[config.mk]
export PLATFORM = asap7
export DESIGN_NAME = serial_adder
export DESIGN_NICKNAME = d
export VERILOG_FILES = /design/src/rtl/adder_pkg.sv /design/src/rtl/full_adder_cell.sv /design/src/rtl/half_adder.sv /design/src/rtl/serial_adder.sv
export SDC_FILE = /design/constraint.sdc
export NUM_CORES = 1
export LEC_CHECK = 0
export BUFFER_PORTS_ARGS = -buffer_cell BUFx3_ASAP7_75t_R
export CAP_MARGIN = 5
export CORE_UTILIZATION = 30
export CORNER = BC
export CTS_BUF_LIST = BUFx2_ASAP7_75t_R
export DETAILED_ROUTE_END_ITERATION = 16
export GPL_ROUTABILITY_DRIVEN = 0
export GPL_TIMING_DRIVEN = 1
export SYNTH_ARGS = -nofsm -noshare
export SYNTH_HDL_FRONTEND = slang
export SYNTH_SLANG_ARGS = --single-unit
[constraint.sdc]
# times in ps, capacitances in fF
create_clock -name clk -period 150 [get_ports clk]
set_clock_uncertainty 10 [all_clocks]
set_input_delay 15 -clock clk [delete_from_list [all_inputs] [get_ports clk]]
set_output_delay 15 -clock clk [all_outputs]
set_load 2 [all_outputs]
[src/rtl/adder_pkg.sv]
// Shared definitions for the bit-serial adder datapath: FSM encoding and default width.
// Latency: none (package only).
// Backpressure: none (package only).
package adder_pkg;

   localparam int ADDER_WIDTH = 8;

   typedef enum logic [1:0] {
      IDLE = 2'd0,
      RUN  = 2'd1,
      DONE = 2'd2
   } state_t;

endpackage

[src/rtl/full_adder_cell.sv]
// One-bit full adder built from two half adders and an OR for the carry.
// Latency: combinational.
// Backpressure: none.
module full_adder_cell (
   input  logic a,
   input  logic b,
   input  logic cin,
   output logic sum,
   output logic cout
);

   logic s0;
   logic c0;
   logic c1;

   half_adder u_ha0 (
      .a     (a),
      .b     (b),
      .sum   (s0),
      .carry (c0)
   );

   half_adder u_ha1 (
      .a     (s0),
      .b     (cin),
      .sum   (sum),
      .carry (c1)
   );

   // both half-adder carries can never be 1 at once, so OR gives the majority
   always_comb begin
      cout = c0 | c1;
   end

endmodule

[src/rtl/half_adder.sv]
// One-bit half adder, the leaf arithmetic cell.
// Latency: combinational.
// Backpressure: none.
module half_adder (
   input  logic a,
   input  logic b,
   output logic sum,
   output logic carry
);

   // sum is the XOR of the inputs, carry is their AND
   always_comb begin
      sum   = a ^ b;
      carry = a & b;
   end

endmodule

[src/rtl/serial_adder.sv]
// Bit-serial WIDTH-bit adder, LSB first, one bit pair per clock; macro SERIAL_ADDER_CIN_EN adds a cin port.
// Latency: done pulses WIDTH cycles after the accepting edge; back-to-back period is WIDTH+2 cycles.
// Backpressure: start is sampled only in IDLE; requests in RUN/DONE are dropped, never queued.
module serial_adder
   import adder_pkg::*;
#(
   parameter int WIDTH = ADDER_WIDTH,
   parameter int CNT_W = $clog2(WIDTH + 1)
) (
   input  logic             clk,
   input  logic             rst_n,
   input  logic             start,
   input  logic [WIDTH-1:0] a_in,
   input  logic [WIDTH-1:0] b_in,
`ifdef SERIAL_ADDER_CIN_EN
   input  logic             cin,
`endif
   output logic             busy,
   output logic             done,
   output logic             sum_bit,
   output logic [WIDTH-1:0] sum_out,
   output logic             carry_out
);

   localparam logic [CNT_W-1:0] LAST_CNT = CNT_W'(WIDTH - 1);

   state_t           state;
   state_t           state_nxt;
   logic             accept;
   logic             last_bit;

   logic [CNT_W-1:0] cnt;
   logic             carry;
   logic             carry_init;
   logic [WIDTH-1:0] a_sh;
   logic [WIDTH-1:0] b_sh;
   logic [WIDTH-1:0] sum_sh;
   logic [WIDTH-1:0] sum_nxt;
   logic             fa_sum;
   logic             fa_cout;

`ifdef SERIAL_ADDER_CIN_EN
   assign carry_init = cin;
`else
   assign carry_init = 1'b0;
`endif

   full_adder_cell u_fa (
      .a    (a_sh[0]),
      .b    (b_sh[0]),
      .cin  (carry),
      .sum  (fa_sum),
      .cout (fa_cout)
   );

   // sum register shifts right with the new bit entering at the MSB
   always_comb begin
      sum_nxt = (sum_sh >> 1) | (WIDTH'(fa_sum) << (WIDTH - 1));
   end

   // state register
   always_ff @(posedge clk or negedge rst_n) begin
      if (!rst_n) begin
         state <= IDLE;
      end else begin
         state <= state_nxt;
      end
   end

   // next-state decode and handshake outputs
   always_comb begin
      state_nxt = state;
      busy      = 1'b0;
      done      = 1'b0;
      accept    = 1'b0;
      last_bit  = 1'b0;
      case (state)
         IDLE: begin
            if (start) begin
               accept    = 1'b1;
               state_nxt = RUN;
            end
         end
         RUN: begin
            busy = 1'b1;
            if (cnt == LAST_CNT) begin
               last_bit  = 1'b1;
               state_nxt = DONE;
            end
         end
         DONE: begin
            busy      = 1'b1;
            done      = 1'b1;
            state_nxt = IDLE;
         end
         default: begin
            state_nxt = IDLE;
         end
      endcase
   end

   // datapath: load on accept, one full-adder step per RUN edge, publish on the last bit
   always_ff @(posedge clk or negedge rst_n) begin
      if (!rst_n) begin
         cnt       <= '0;
         carry     <= 1'b0;
         a_sh      <= '0;
         b_sh      <= '0;
         sum_sh    <= '0;
         sum_bit   <= 1'b0;
         sum_out   <= '0;
         carry_out <= 1'b0;
      end else if (accept) begin
         a_sh  <= a_in;
         b_sh  <= b_in;
         carry <= carry_init;
         cnt   <= '0;
      end else if (state == RUN) begin
         carry   <= fa_cout;
         sum_bit <= fa_sum;
         sum_sh  <= sum_nxt;
         a_sh    <= a_sh >> 1;
         b_sh    <= b_sh >> 1;
         if (last_bit) begin
            // counter stops at WIDTH-1 so it never leaves its legal range
            sum_out   <= sum_nxt;
            carry_out <= fa_cout;
         end else begin
            cnt <= cnt + 1'b1;
         end
      end
   end

endmodule
==> results of run 1 <==
through the flow:
stage	cell area [sq um]	util, %
5_1_grt	40.1	46.8
2_1_floorplan	28.2	-
6_report	40.1	46.8
3_3_place_gp	33.3	38.9
4_1_cts	39.3	45.9
3_5_place_dp	33.3	38.9
worst max path at each step:
stage	slack (ps)	endpoint	cells past startpoint
detailed placement	-17	sum_out[7]$_DFFE_PN0P_	4
global placement	-16	sum_out[7]$_DFFE_PN0P_	4
floorplan	-18	carry_out$_DFFE_PN0P_	5
finish	-37	busy	5
CTS	-38	busy	5
global route	-43	busy	5
power breakdown:
part / total, mW / switching [mW] / internal (mW)
clock network: 0.195 / 0.134 / 0.0612
registers: 0.728 / 0.104 / 0.624
logic: 1.22 / 0.550 / 0.673
layout make-up:
cell class | instances | area [sq um]
fill | 423 | 45.6
sequential | 39 | 14.8
multi-input combinational | 92 | 10.4
timing repair buffer | 101 | 9.16
tap | 68 | 1.98
tie | 39 | 1.71
inverter | 33 | 1.50
clock buffer | 6 | 0.437
clock inverter | 2 | 0.146
metal layers:
layer	up-vias	GRT usage (%)	share of wire, %	routed length (um)
M7	-	0	0	0
M6	0	0	0	0
M5	0	0.762	1.4	8
M4	14	2.11	8.5	47
M3	117	12.2	53	292
M2	1177	11.9	37	204
M1	820	-	-	-
cells by family (layout without fill, tap and decap cells):
| family | count (synthesis) | in the layout | share of synthesized area (%) |
|---|---|---|---|
| AO/OA/AOI/OAI | 56 | 56 | 22.0 |
| buffers and inverters | 42 | 142 | 9.63 |
| flip-flops | 39 | 39 | 55.8 |
| AND/OR/NAND/NOR | 32 | 35 | 11.7 |
| adder cells (fa/ha/maj) | 1 | 1 | 0.771 |
| other | 1 | 39 | 0.165 |
layout by cell type (no fill, tap or decap):
cell,count
TIEHIx1,39
AND3x4,4
FAx1,1
AND2x4,2
OA211x2,3
OAI22x1,1
OA21x2,11
OAI21x1,2
NAND2x1,4
BUFx6f,15
NOR2x2,1
NAND2x2,8
BUFx2,44
AOI21x1,5
AO32x1,14
OR3x1,4
DFFASRHQNx1,39
AND3x1,8
AO21x1,20
INVx1,29
OR2x2,1
INVx2,4
INVx3,2
NOR2x1,1
OR4x1,1
AND5x2,1
BUFx3,48
sequential cells by signal, summed over array words and instances (netlist names):
name	count
a_sh	8
b_sh	8
carry	1
carry_out	1
cnt	4
state	2
sum_out	8
sum_sh	7
worst register-to-register path: stages, from the launching register on:
cell         delay, ps
DFFASRHQNx1         55
BUFx3               22
BUFx6f              14
BUFx6f              13
OA211x2             26
OAI22x1             10
AO21x1              14
what timing repair did:
action,4_1_cts,5_1_grt
cloned,5,0
resized for setup,20,13
hold buffers,37,0
pin swaps,7,1
setup buffers,14,1
setup endpoints to repair,39,41
hold endpoints to repair,56,0
==> flow_summary_export.csv, run 1 <==
group,metric,value,unit
clock_tree,clockBufferDepth,2,
die,initial_utilization,30.9,%
power,ir_drop,0.0113,V
logic_synthesis,synthDominantCellAreaShare,55.8,%
critical_path,cp_slowest_stage_delay,55,ps
route,routed_via_density,5.60,
logic_synthesis,synth-seq-area-share,55.8,%
power,power_density,53500,mW/mm^2
clock_tree,cts.sinks,39,
timing,finalHoldViolCount,0,
timing,slew_headroom,56.4,%
final_layout,final_nets,331,
timing,setup_ws,-37.4,ps
run,max-cap-violations,0,
global_route,grt_pass1_wl,928,um
logic_synthesis,synth_cells,171,
critical_path,path_delay_family,"flip-flops",
critical_path,path_buf_inv,3,
die,die-area,130,sq um
clock_tree,cts_tree,"done",
critical_path,rr_endpoint,"cnt[1]$_DFFE_PN0P_",
timing,rsz0062_at_grt,"true",
critical_path,crit_start,"state[1]$_DFFE_PN0P_",
clock_tree,clock_latency,39,ps
logic_synthesis,synthArstFlopShare,100,%
clock_tree,cts_max_level,2,
timing,finalSetupTns,-782,ps
critical_path,setup.worst_path.end_class,"output port",
logic_synthesis,ys_warn_count,1,
critical_path,crit_path_start_kind,"flip-flop",
route,via_count,2128,
global_route,grt_max_degree,40,
logic_synthesis,synth_top_area_cell,"DFFASRHQNx1",
critical_path,cp_data_required_time,125,ps
critical_path,path_cells,"INVx2 > BUFx3 > AND2x4 > OR2x2 > BUFx6f",
logic_synthesis,synth_common_cells,"DFFASRHQNx1, INVx1, AO21x1, AO32x1, NAND2x1",
timing,worstMarginPinSlew,140,ps
logic_synthesis,syn_avg_cell_area,0.155,sq um
power,p_leak,21.5,nW
final_layout,syn_to_final_growth,51.5,%
timing,finalCriticalPeriod,187,ps
die,core-area,85.8,sq um
route,wl_per_cell,1.46,um
route,routed_wirelength,553,um
critical_path,cp_max_fo,4,
timing,slew_violations,0,
die,die_w,11.4,um
route,drtAntennaViolNets,0,
critical_path,r2r-start,"state[1]$_DFFE_PN0P_",
status,status,"finished, violations left",
die,rows,34,
timing,clock.fmax,5340,MHz
timing,setup_violations,40,
clock_tree,cts-root-buf,"BUFx2",
critical_path,worst_path_max_delay_cell,"DFFASRHQNx1",
place,dp_slack,-17.5,ps
global_route,grt_overflow,0,
critical_path,reg2reg_slack,-27,ps
place,portBuffers,30,
logic_synthesis,synth_most_common_cell,"DFFASRHQNx1",
final_layout,final_cells,380,
place,place_hpwl,355,um
critical_path,reg2reg_depth,6,
status,violations,"setup timing",
logic_synthesis,syn_area,26.5,sq um
route,drc,0,
die,pin_count,31,
clock_tree,path_clk_slew,27,ps
logic_synthesis,ys_types,25,
final_layout,drive_above_1_share,46.2,%
timing,min_period_over_period,125,%
critical_path,crit_type,"flip-flop to output port",
global_route,gr-usage-all-layers,5.59,%
die,die_h,11.4,um
logic_synthesis,yosys-top-cells-area,"DFFASRHQNx1, AO21x1, AO32x1",
timing,hold_ws,2.07,ps
logic_synthesis,ys_ff_latch,39,
route,drtIter0Drc,56,
clock_tree,cts_buffers,5,
final_layout,insertedDiodeCount,0,
route,dr.pass1.iters,4,
power,finalPower,2.15,mW
global_route,first_global_vias,2093,
place,dp_cells,315,
min_path,hold_class,"input pin to asynchronous set/reset pin",
critical_path,worstPathArrival,162,ps
logic_synthesis,synth_ff_type,"DFFASRHQNx1",
(Power assumes the default switching activity.)
==> inputs of run 2 (changes only) <==
- CTS_BUF_LIST: BUFx2_ASAP7_75t_R -> BUFx8_ASAP7_75t_R
- CTS_CLUSTER_SIZE: not set -> 40
- SYNTH_HIERARCHICAL: not set -> 1
- SYNTH_MINIMUM_KEEP_SIZE: not set -> 0
==> flow_summary_export.csv, run 2 <==
group,metric,value,unit
status,status,"finished, violations left",
status,violations,"setup timing",
global_route,gr-usage-all-layers,5.63,%
die,die_h,11.8,um
global_route,grt_pass1_wl,997,um
place,portBuffers,30,
power,power_density,57200,mW/mm^2
critical_path,cp_max_fo,2,
critical_path,rr_endpoint,"carry$_DFFE_PN0P_",
global_route,grt-busiest-layer,"M2",
logic_synthesis,ys_types,30,
run,max-cap-violations,0,
route,m3_length,302,um
die,pin_count,31,
die,initial_utilization,31.1,%
logic_synthesis,ys_warn_count,35,
power,ir_drop,0.0116,V
final_layout,final_common_cell,"BUFx3",
final_layout,fin_area,41.1,sq um
timing,slew_headroom,57.4,%
critical_path,worst_path_max_delay_cell,"DFFASRHQNx1",
clock_tree,cts-root-buf,"BUFx8",
logic_synthesis,syn_avg_cell_area,0.161,sq um
min_path,whs_path_depth,5,
critical_path,reg2reg_slack,-19,ps
critical_path,reg2reg_depth,6,
clock_tree,clock_latency,36,ps
final_layout,fillCellCount,485,
place,dp_cells,327,
route,routed_wirelength,594,um
timing,finalHoldViolCount,0,
die,die-area,138,sq um
route,routed_via_density,5.89,
global_route,m2_usage,13.4,%
final_layout,final_cells,368,
logic_synthesis,synth_compound_area_share,25.1,%
min_path,hold_class,"input pin to flip-flop",
clock_tree,cts.sinks,39,
route,drc,0,
logic_synthesis,yosys-top-cells-area,"DFFASRHQNx1, AOI22x1, AO22x1",
clock_tree,clockBufferDepth,2,
logic_synthesis,synth_most_common_cell,"DFFASRHQNx1",
logic_synthesis,synth_common_cells,"DFFASRHQNx1, INVx1, AOI22x1, AO22x1, AOI21x1",
clock_tree,cts_buffers,5,
global_route,grt_overflow,0,
logic_synthesis,syn_area,28.6,sq um
critical_path,crit_type,"flip-flop to output port",
min_path,min_to,"a_sh[2]$_DFFE_PN0P_",
critical_path,cp_data_required_time,125,ps
place,postPlaceCellArea,36.4,sq um
global_route,m4_usage,1.34,%
logic_synthesis,synth_xor_area_share,1.79,%
route,via_count,2167,
die,core-area,91.9,sq um
critical_path,setup.worst_path.end_class,"output port",
timing,worstMarginPinSlew,136,ps
global_route,first_global_vias,2063,
timing,setup_violations,34,
logic_synthesis,ys_ff_latch,39,
critical_path,path_common_cell,"BUFx6f",
place,place_hpwl,396,um
die,die_w,11.8,um
logic_synthesis,synth_comb_area_leader,"compound AO/OA/AOI/OAI gates",
critical_path,worstPathArrival,146,ps
global_route,grt_max_degree,40,
route,drtIter0Drc,67,
timing,rsz0062_at_grt,"true",
critical_path,r2r-start,"state[1]$_DFFE_PN0P_",
route,wl_m4,48,um
timing,min_period_over_period,114,%
route,wl_per_cell,1.61,um
timing,finalCriticalPeriod,171,ps
clock_tree,cts_tree,"done",
critical_path,crit_path_start_kind,"flip-flop",
final_layout,utilization,44.7,%
final_layout,insertedDiodeCount,0,
logic_synthesis,synth_cells,177,
timing,slew_violations,0,
die,rows,35,
power,p_leak,21.7,nW
final_layout,layout_common_cells,"BUFx3, DFFASRHQNx1, TIEHIx1, INVx1, BUFx2",
logic_synthesis,synth-adder-area-share,0,%
min_path,min_from,"a_in[2]",
logic_synthesis,synthDominantCellAreaShare,51.8,%
route,wl_m2,224,um
final_layout,final_nets,316,
clock_tree,cts_max_level,2,
logic_synthesis,synth_top_area_cell,"DFFASRHQNx1",
logic_synthesis,synth_ff_type,"DFFASRHQNx1",
logic_synthesis,synth_simple_gate_area_share,11.7,%
route,drtAntennaViolNets,0,
critical_path,cp_slowest_stage_delay,46,ps
route,dr.pass1.iters,4,
final_layout,drive_above_1_share,39.6,%
final_layout,top_regs,"a_sh: 8 flops, b_sh: 8 flops, sum_out: 8 flops",
timing,clock.fmax,5830,MHz
logic_synthesis,synthArstFlopShare,100,%
global_route,m3_usage,11.0,%
timing,setup_ws,-21.5,ps
logic_synthesis,synth-seq-area-share,51.8,%
final_layout,syn_to_final_growth,43.8,%
clock_tree,path_clk_slew,12,ps
critical_path,path_cells,"BUFx6f > BUFx6f > XOR2x2 > BUFx3",
==> run 2: cell types whose count changed after synthesis, sizes merged, moves of 8 or more <==
cell / delta
AND5: +8
NAND2: -9
AOI22: +14
AO21: -14
AO32: -11
OA21: -11
AO22: +12
==> run 2: per-layer routing <==
layer / up-vias / part of all wire (%)
M7: - / 0
M6: 0 / 0
M5: 0 / 3.2
M4: 24 / 8.1
M3: 124 / 51
M2: 1199 / 38
M1: 820 / -
==> run 2: final cells by class <==
type	count	area, sq um	share of cell area (%)
Tie cell	39	1.71	4.15
Multi-Input combinational cell	92	11.6	28.2
Inverter	34	1.60	3.90
Timing Repair Buffer	86	8.33	20.3
Tap cell	70	2.04	4.97
Clock inverter	3	0.146	0.355
Sequential cell	39	14.8	36.0
Clock buffer	5	0.875	2.13
==> run 2: report_power, final <==
part / leakage, nW / switching (mW) / total (mW) / internal [mW]
registers: 4.66 / 0.123 / 0.784 / 0.661
logic: 16.2 / 0.589 / 1.28 / 0.690
clock network: 0.826 / 0.132 / 0.288 / 0.156
==> run 2: cell families (layout without fill, tap and decap cells) <==
kind of cell,after synthesis,after routing
flops,39,39
xor+xnor,3,3
buf+inv,46,128
other cells,1,39
compound gates,56,56
simple gates,32,33
==> run 2: how the worst max path moves through the flow <==
stage,endpoint,slack [ps],start,cells past startpoint
floorplan,carry_out$_DFFE_PN0P_,-17,b_sh[0]$_DFFE_PN0P_,6
global placement,carry_out$_DFFE_PN0P_,-16,b_sh[0]$_DFFE_PN0P_,6
detailed placement,carry_out$_DFFE_PN0P_,-17,b_sh[0]$_DFFE_PN0P_,6
CTS,busy,-22,state[0]$_DFFE_PN0P_,4
global route,busy,-27,state[0]$_DFFE_PN0P_,4
finish,busy,-21,state[0]$_DFFE_PN0P_,4
==> run 2: timing repair <==
| action | 4_1_cts | 5_1_grt |
|---|---|---|
| cloned | 2 | 1 |
| resized for setup | 18 | 11 |
| setup buffers | 6 | 1 |
| hold buffers | 23 | 0 |
| pin swaps | 6 | 4 |
| hold endpoints to repair | 55 | 0 |
| setup endpoints to repair | 38 | 35 |
==> run 2: through the flow <==
step / worst slack, ps / hold slack [ps] / total power, mW / TNS [ps]
2_1_floorplan: -17.0 / -11.9 / 1.63 / -79.0
3_3_place_gp: -15.6 / 20.4 / 1.93 / -140
3_5_place_dp: -17.4 / 20.2 / 1.94 / -165
4_1_cts: -22.4 / 5.17 / 2.33 / -359
5_1_grt: -26.8 / 4.85 / 2.44 / -518
6_report: -21.5 / 5.46 / 2.35 / -379
==> run 2: worst max-delay path: cells and delay by family (launching register included) <==
| kind | cells | cell delay [ps] |
|---|---|---|
| DFF | 1 | 46 |
| xor gates and xnor gates | 1 | 23 |
| buffers and inverters | 3 | 42 |
==> inputs of run 3 (changes only) <==
- CTS_BUF_LIST: BUFx8_ASAP7_75t_R -> BUFx4_ASAP7_75t_R BUFx8_ASAP7_75t_R BUFx16f_ASAP7_75t_R
==> flow_summary_export.csv, run 3 (synthesis gave the netlist of run 2 again) <==
group,metric,value,unit
status,status,"finished, violations left",
status,violations,"setup timing",
die,pin_count,31,
timing,slew_headroom,56.7,%
route,drtAntennaViolNets,0,
power,p_leak,22.4,nW
final_layout,layout_common_cells,"BUFx3, DFFASRHQNx1, TIEHIx1, BUFx2, INVx1",
critical_path,worst_path_max_delay_cell,"DFFASRHQNx1",
clock_tree,clock_latency,42,ps
final_layout,final_nets,330,
route,drtIter0Drc,57,
timing,min_period_over_period,120,%
power,ir_drop,0.0107,V
place,portBuffers,30,
global_route,grt_overflow,0,
timing,finalCriticalPeriod,179,ps
critical_path,worstPathArrival,197,ps
route,routed_wirelength,605,um
clock_tree,cts-root-buf,"BUFx4",
final_layout,insertedDiodeCount,0,
clock_tree,cts_max_level,2,
timing,setup_ws,-29.4,ps
clock_tree,cts_tree,"done",
clock_tree,cts_buffers,5,
critical_path,crit_path_start_kind,"flip-flop",
timing,worstMarginPinSlew,139,ps
route,routed_via_density,5.85,
timing,slew_violations,0,
final_layout,syn_to_final_growth,46.8,%
critical_path,path_cells,"BUFx3 > BUFx3 > BUFx6f > BUFx6f > OAI21x1 > BUFx6f > AO32x1",
place,place_hpwl,396,um
clock_tree,path_clk_slew,17,ps
final_layout,final_common_cell,"BUFx3",
route,via_count,2234,
route,drc,0,
critical_path,cp_data_required_time,168,ps
die,core-area,91.9,sq um
route,dr.pass1.iters,2,
critical_path,path_common_cell,"BUFx6f",
die,die_w,11.8,um
timing,setup_violations,41,
critical_path,crit_type,"flip-flop to flip-flop",
die,die_h,11.8,um
clock_tree,cts.sinks,39,
min_path,hold_class,"input pin to flip-flop",
final_layout,utilization,45.7,%
critical_path,cp_slowest_stage_delay,47,ps
final_layout,top_regs,"a_sh: 8 flops, b_sh: 8 flops, sum_out: 8 flops",
global_route,first_global_vias,2158,
critical_path,setup.worst_path.end_class,"flip-flop",
power,finalPower,2.34,mW
final_layout,drive_above_1_share,43.3,%
global_route,grt_pass1_wl,1.00,mm
power,power_density,55700,mW/mm^2
global_route,grt_max_degree,40,
run,max-cap-violations,0,
timing,clock.fmax,5570,MHz
timing,rsz0062_at_grt,"true",
clock_tree,clockBufferDepth,2,
timing,finalHoldViolCount,0,
die,die-area,138,sq um
critical_path,cp_max_fo,7,
die,rows,35,
route,wl_per_cell,1.58,um
die,initial_utilization,31.1,%
global_route,gr-usage-all-layers,5.68,%
## run 3: changes by cell type in the layout (fill, tap and decap cells not counted)
cell / before / now
BUFx2: 23 / 33
NAND2x1: 2 / 1
BUFx4: 0 / 7
BUFx4f: 1 / 0
AND2x4: 3 / 2
BUFx8: 5 / 0
INVx1: 31 / 29
BUFx3: 45 / 49
BUFx6f: 16 / 17
AND2x2: 3 / 4
NAND2x2: 1 / 2
## run 3: path summary, 6_finish.rpt
kind | slack, ps | cells past startpoint | start | to
min in group asynchronous | 2 | 3 | rst_n | sum_out[0]$_DFFE_PN0P_
setup reg to reg | -29 | 7 | state[1]$_DFFE_PN0P_ | carry$_DFFE_PN0P_
max in group asynchronous | 93 | 3 | rst_n | b_sh[3]$_DFFE_PN0P_
hold reg to reg | 28 | 1 | b_sh[5]$_DFFE_PN0P_ | b_sh[5]$_DFFE_PN0P_
setup / recovery | -29 | 7 | state[1]$_DFFE_PN0P_ | carry$_DFFE_PN0P_
hold / removal | 0.08 | 4 | b_in[7] | b_sh[7]$_DFFE_PN0P_
## run 3: per-layer routing
metal | track usage, % | share of wire, % | routed length, um
M2 | 13.3 | 40 | 243
M3 | 11.0 | 50 | 300
M4 | 1.55 | 6.1 | 37
M5 | 2.03 | 3.8 | 23
M6 | 0 | 0 | 0
M7 | 0 | 0 | 0
## run 3: critical path: cells and delay by family, from the launching register on
kind	cells	cell delay, ps
AOI/OAI and AO/OA	2	29
buffers and inverters	5	79
DFF	1	47
## run 3: area by class of cell
| cell class | instances | area [sq um] |
|---|---|---|
| Clock buffer | 7 | 0.714 |
| Clock inverter | 1 | 0.0583 |
| Fill cell | 484 | 49.9 |
| Inverter | 34 | 1.60 |
| Multi-Input combinational cell | 92 | 11.6 |
| Sequential cell | 39 | 14.8 |
| Tap cell | 70 | 2.04 |
| Tie cell | 39 | 1.71 |
| Timing Repair Buffer | 100 | 9.43 |
## run 3: what timing repair did
| action | CTS | global route |
|---|---|---|
| hold buffers | 33 | 0 |
| resized for setup | 17 | 14 |
| gates cloned | 2 | 2 |
| setup buffers | 6 | 4 |
| pin swaps | 6 | 5 |
| hold endpoints to repair | 55 | 0 |
| endpoints found under the setup margin | 38 | 35 |
## run 3: power breakdown
part	internal, mW	leakage (nW)	total, mW	switching (mW)
registers	0.658	4.66	0.781	0.123
clock network	0.113	0.565	0.242	0.128
logic	0.715	17.2	1.31	0.599
total	1.49	22.4	2.34	0.850
## run 3: metrics by stage
step / setup TNS (ps) / instance area [sq um] / hold slack [ps] / setup WS [ps] / instances
floorplan: -79.0 / 30.4 / -11.9 / -17.0 / 215
global placement: -140 / 36.4 / 20.4 / -15.6 / 327
detailed placement: -165 / 36.4 / 20.2 / -17.4 / 327
CTS: -388 / 40.8 / 0.00517 / -29.6 / 376
global route: -980 / 41.9 / 0.127 / -34.2 / 382
finish: -786 / 41.9 / 0.0812 / -29.4 / 382
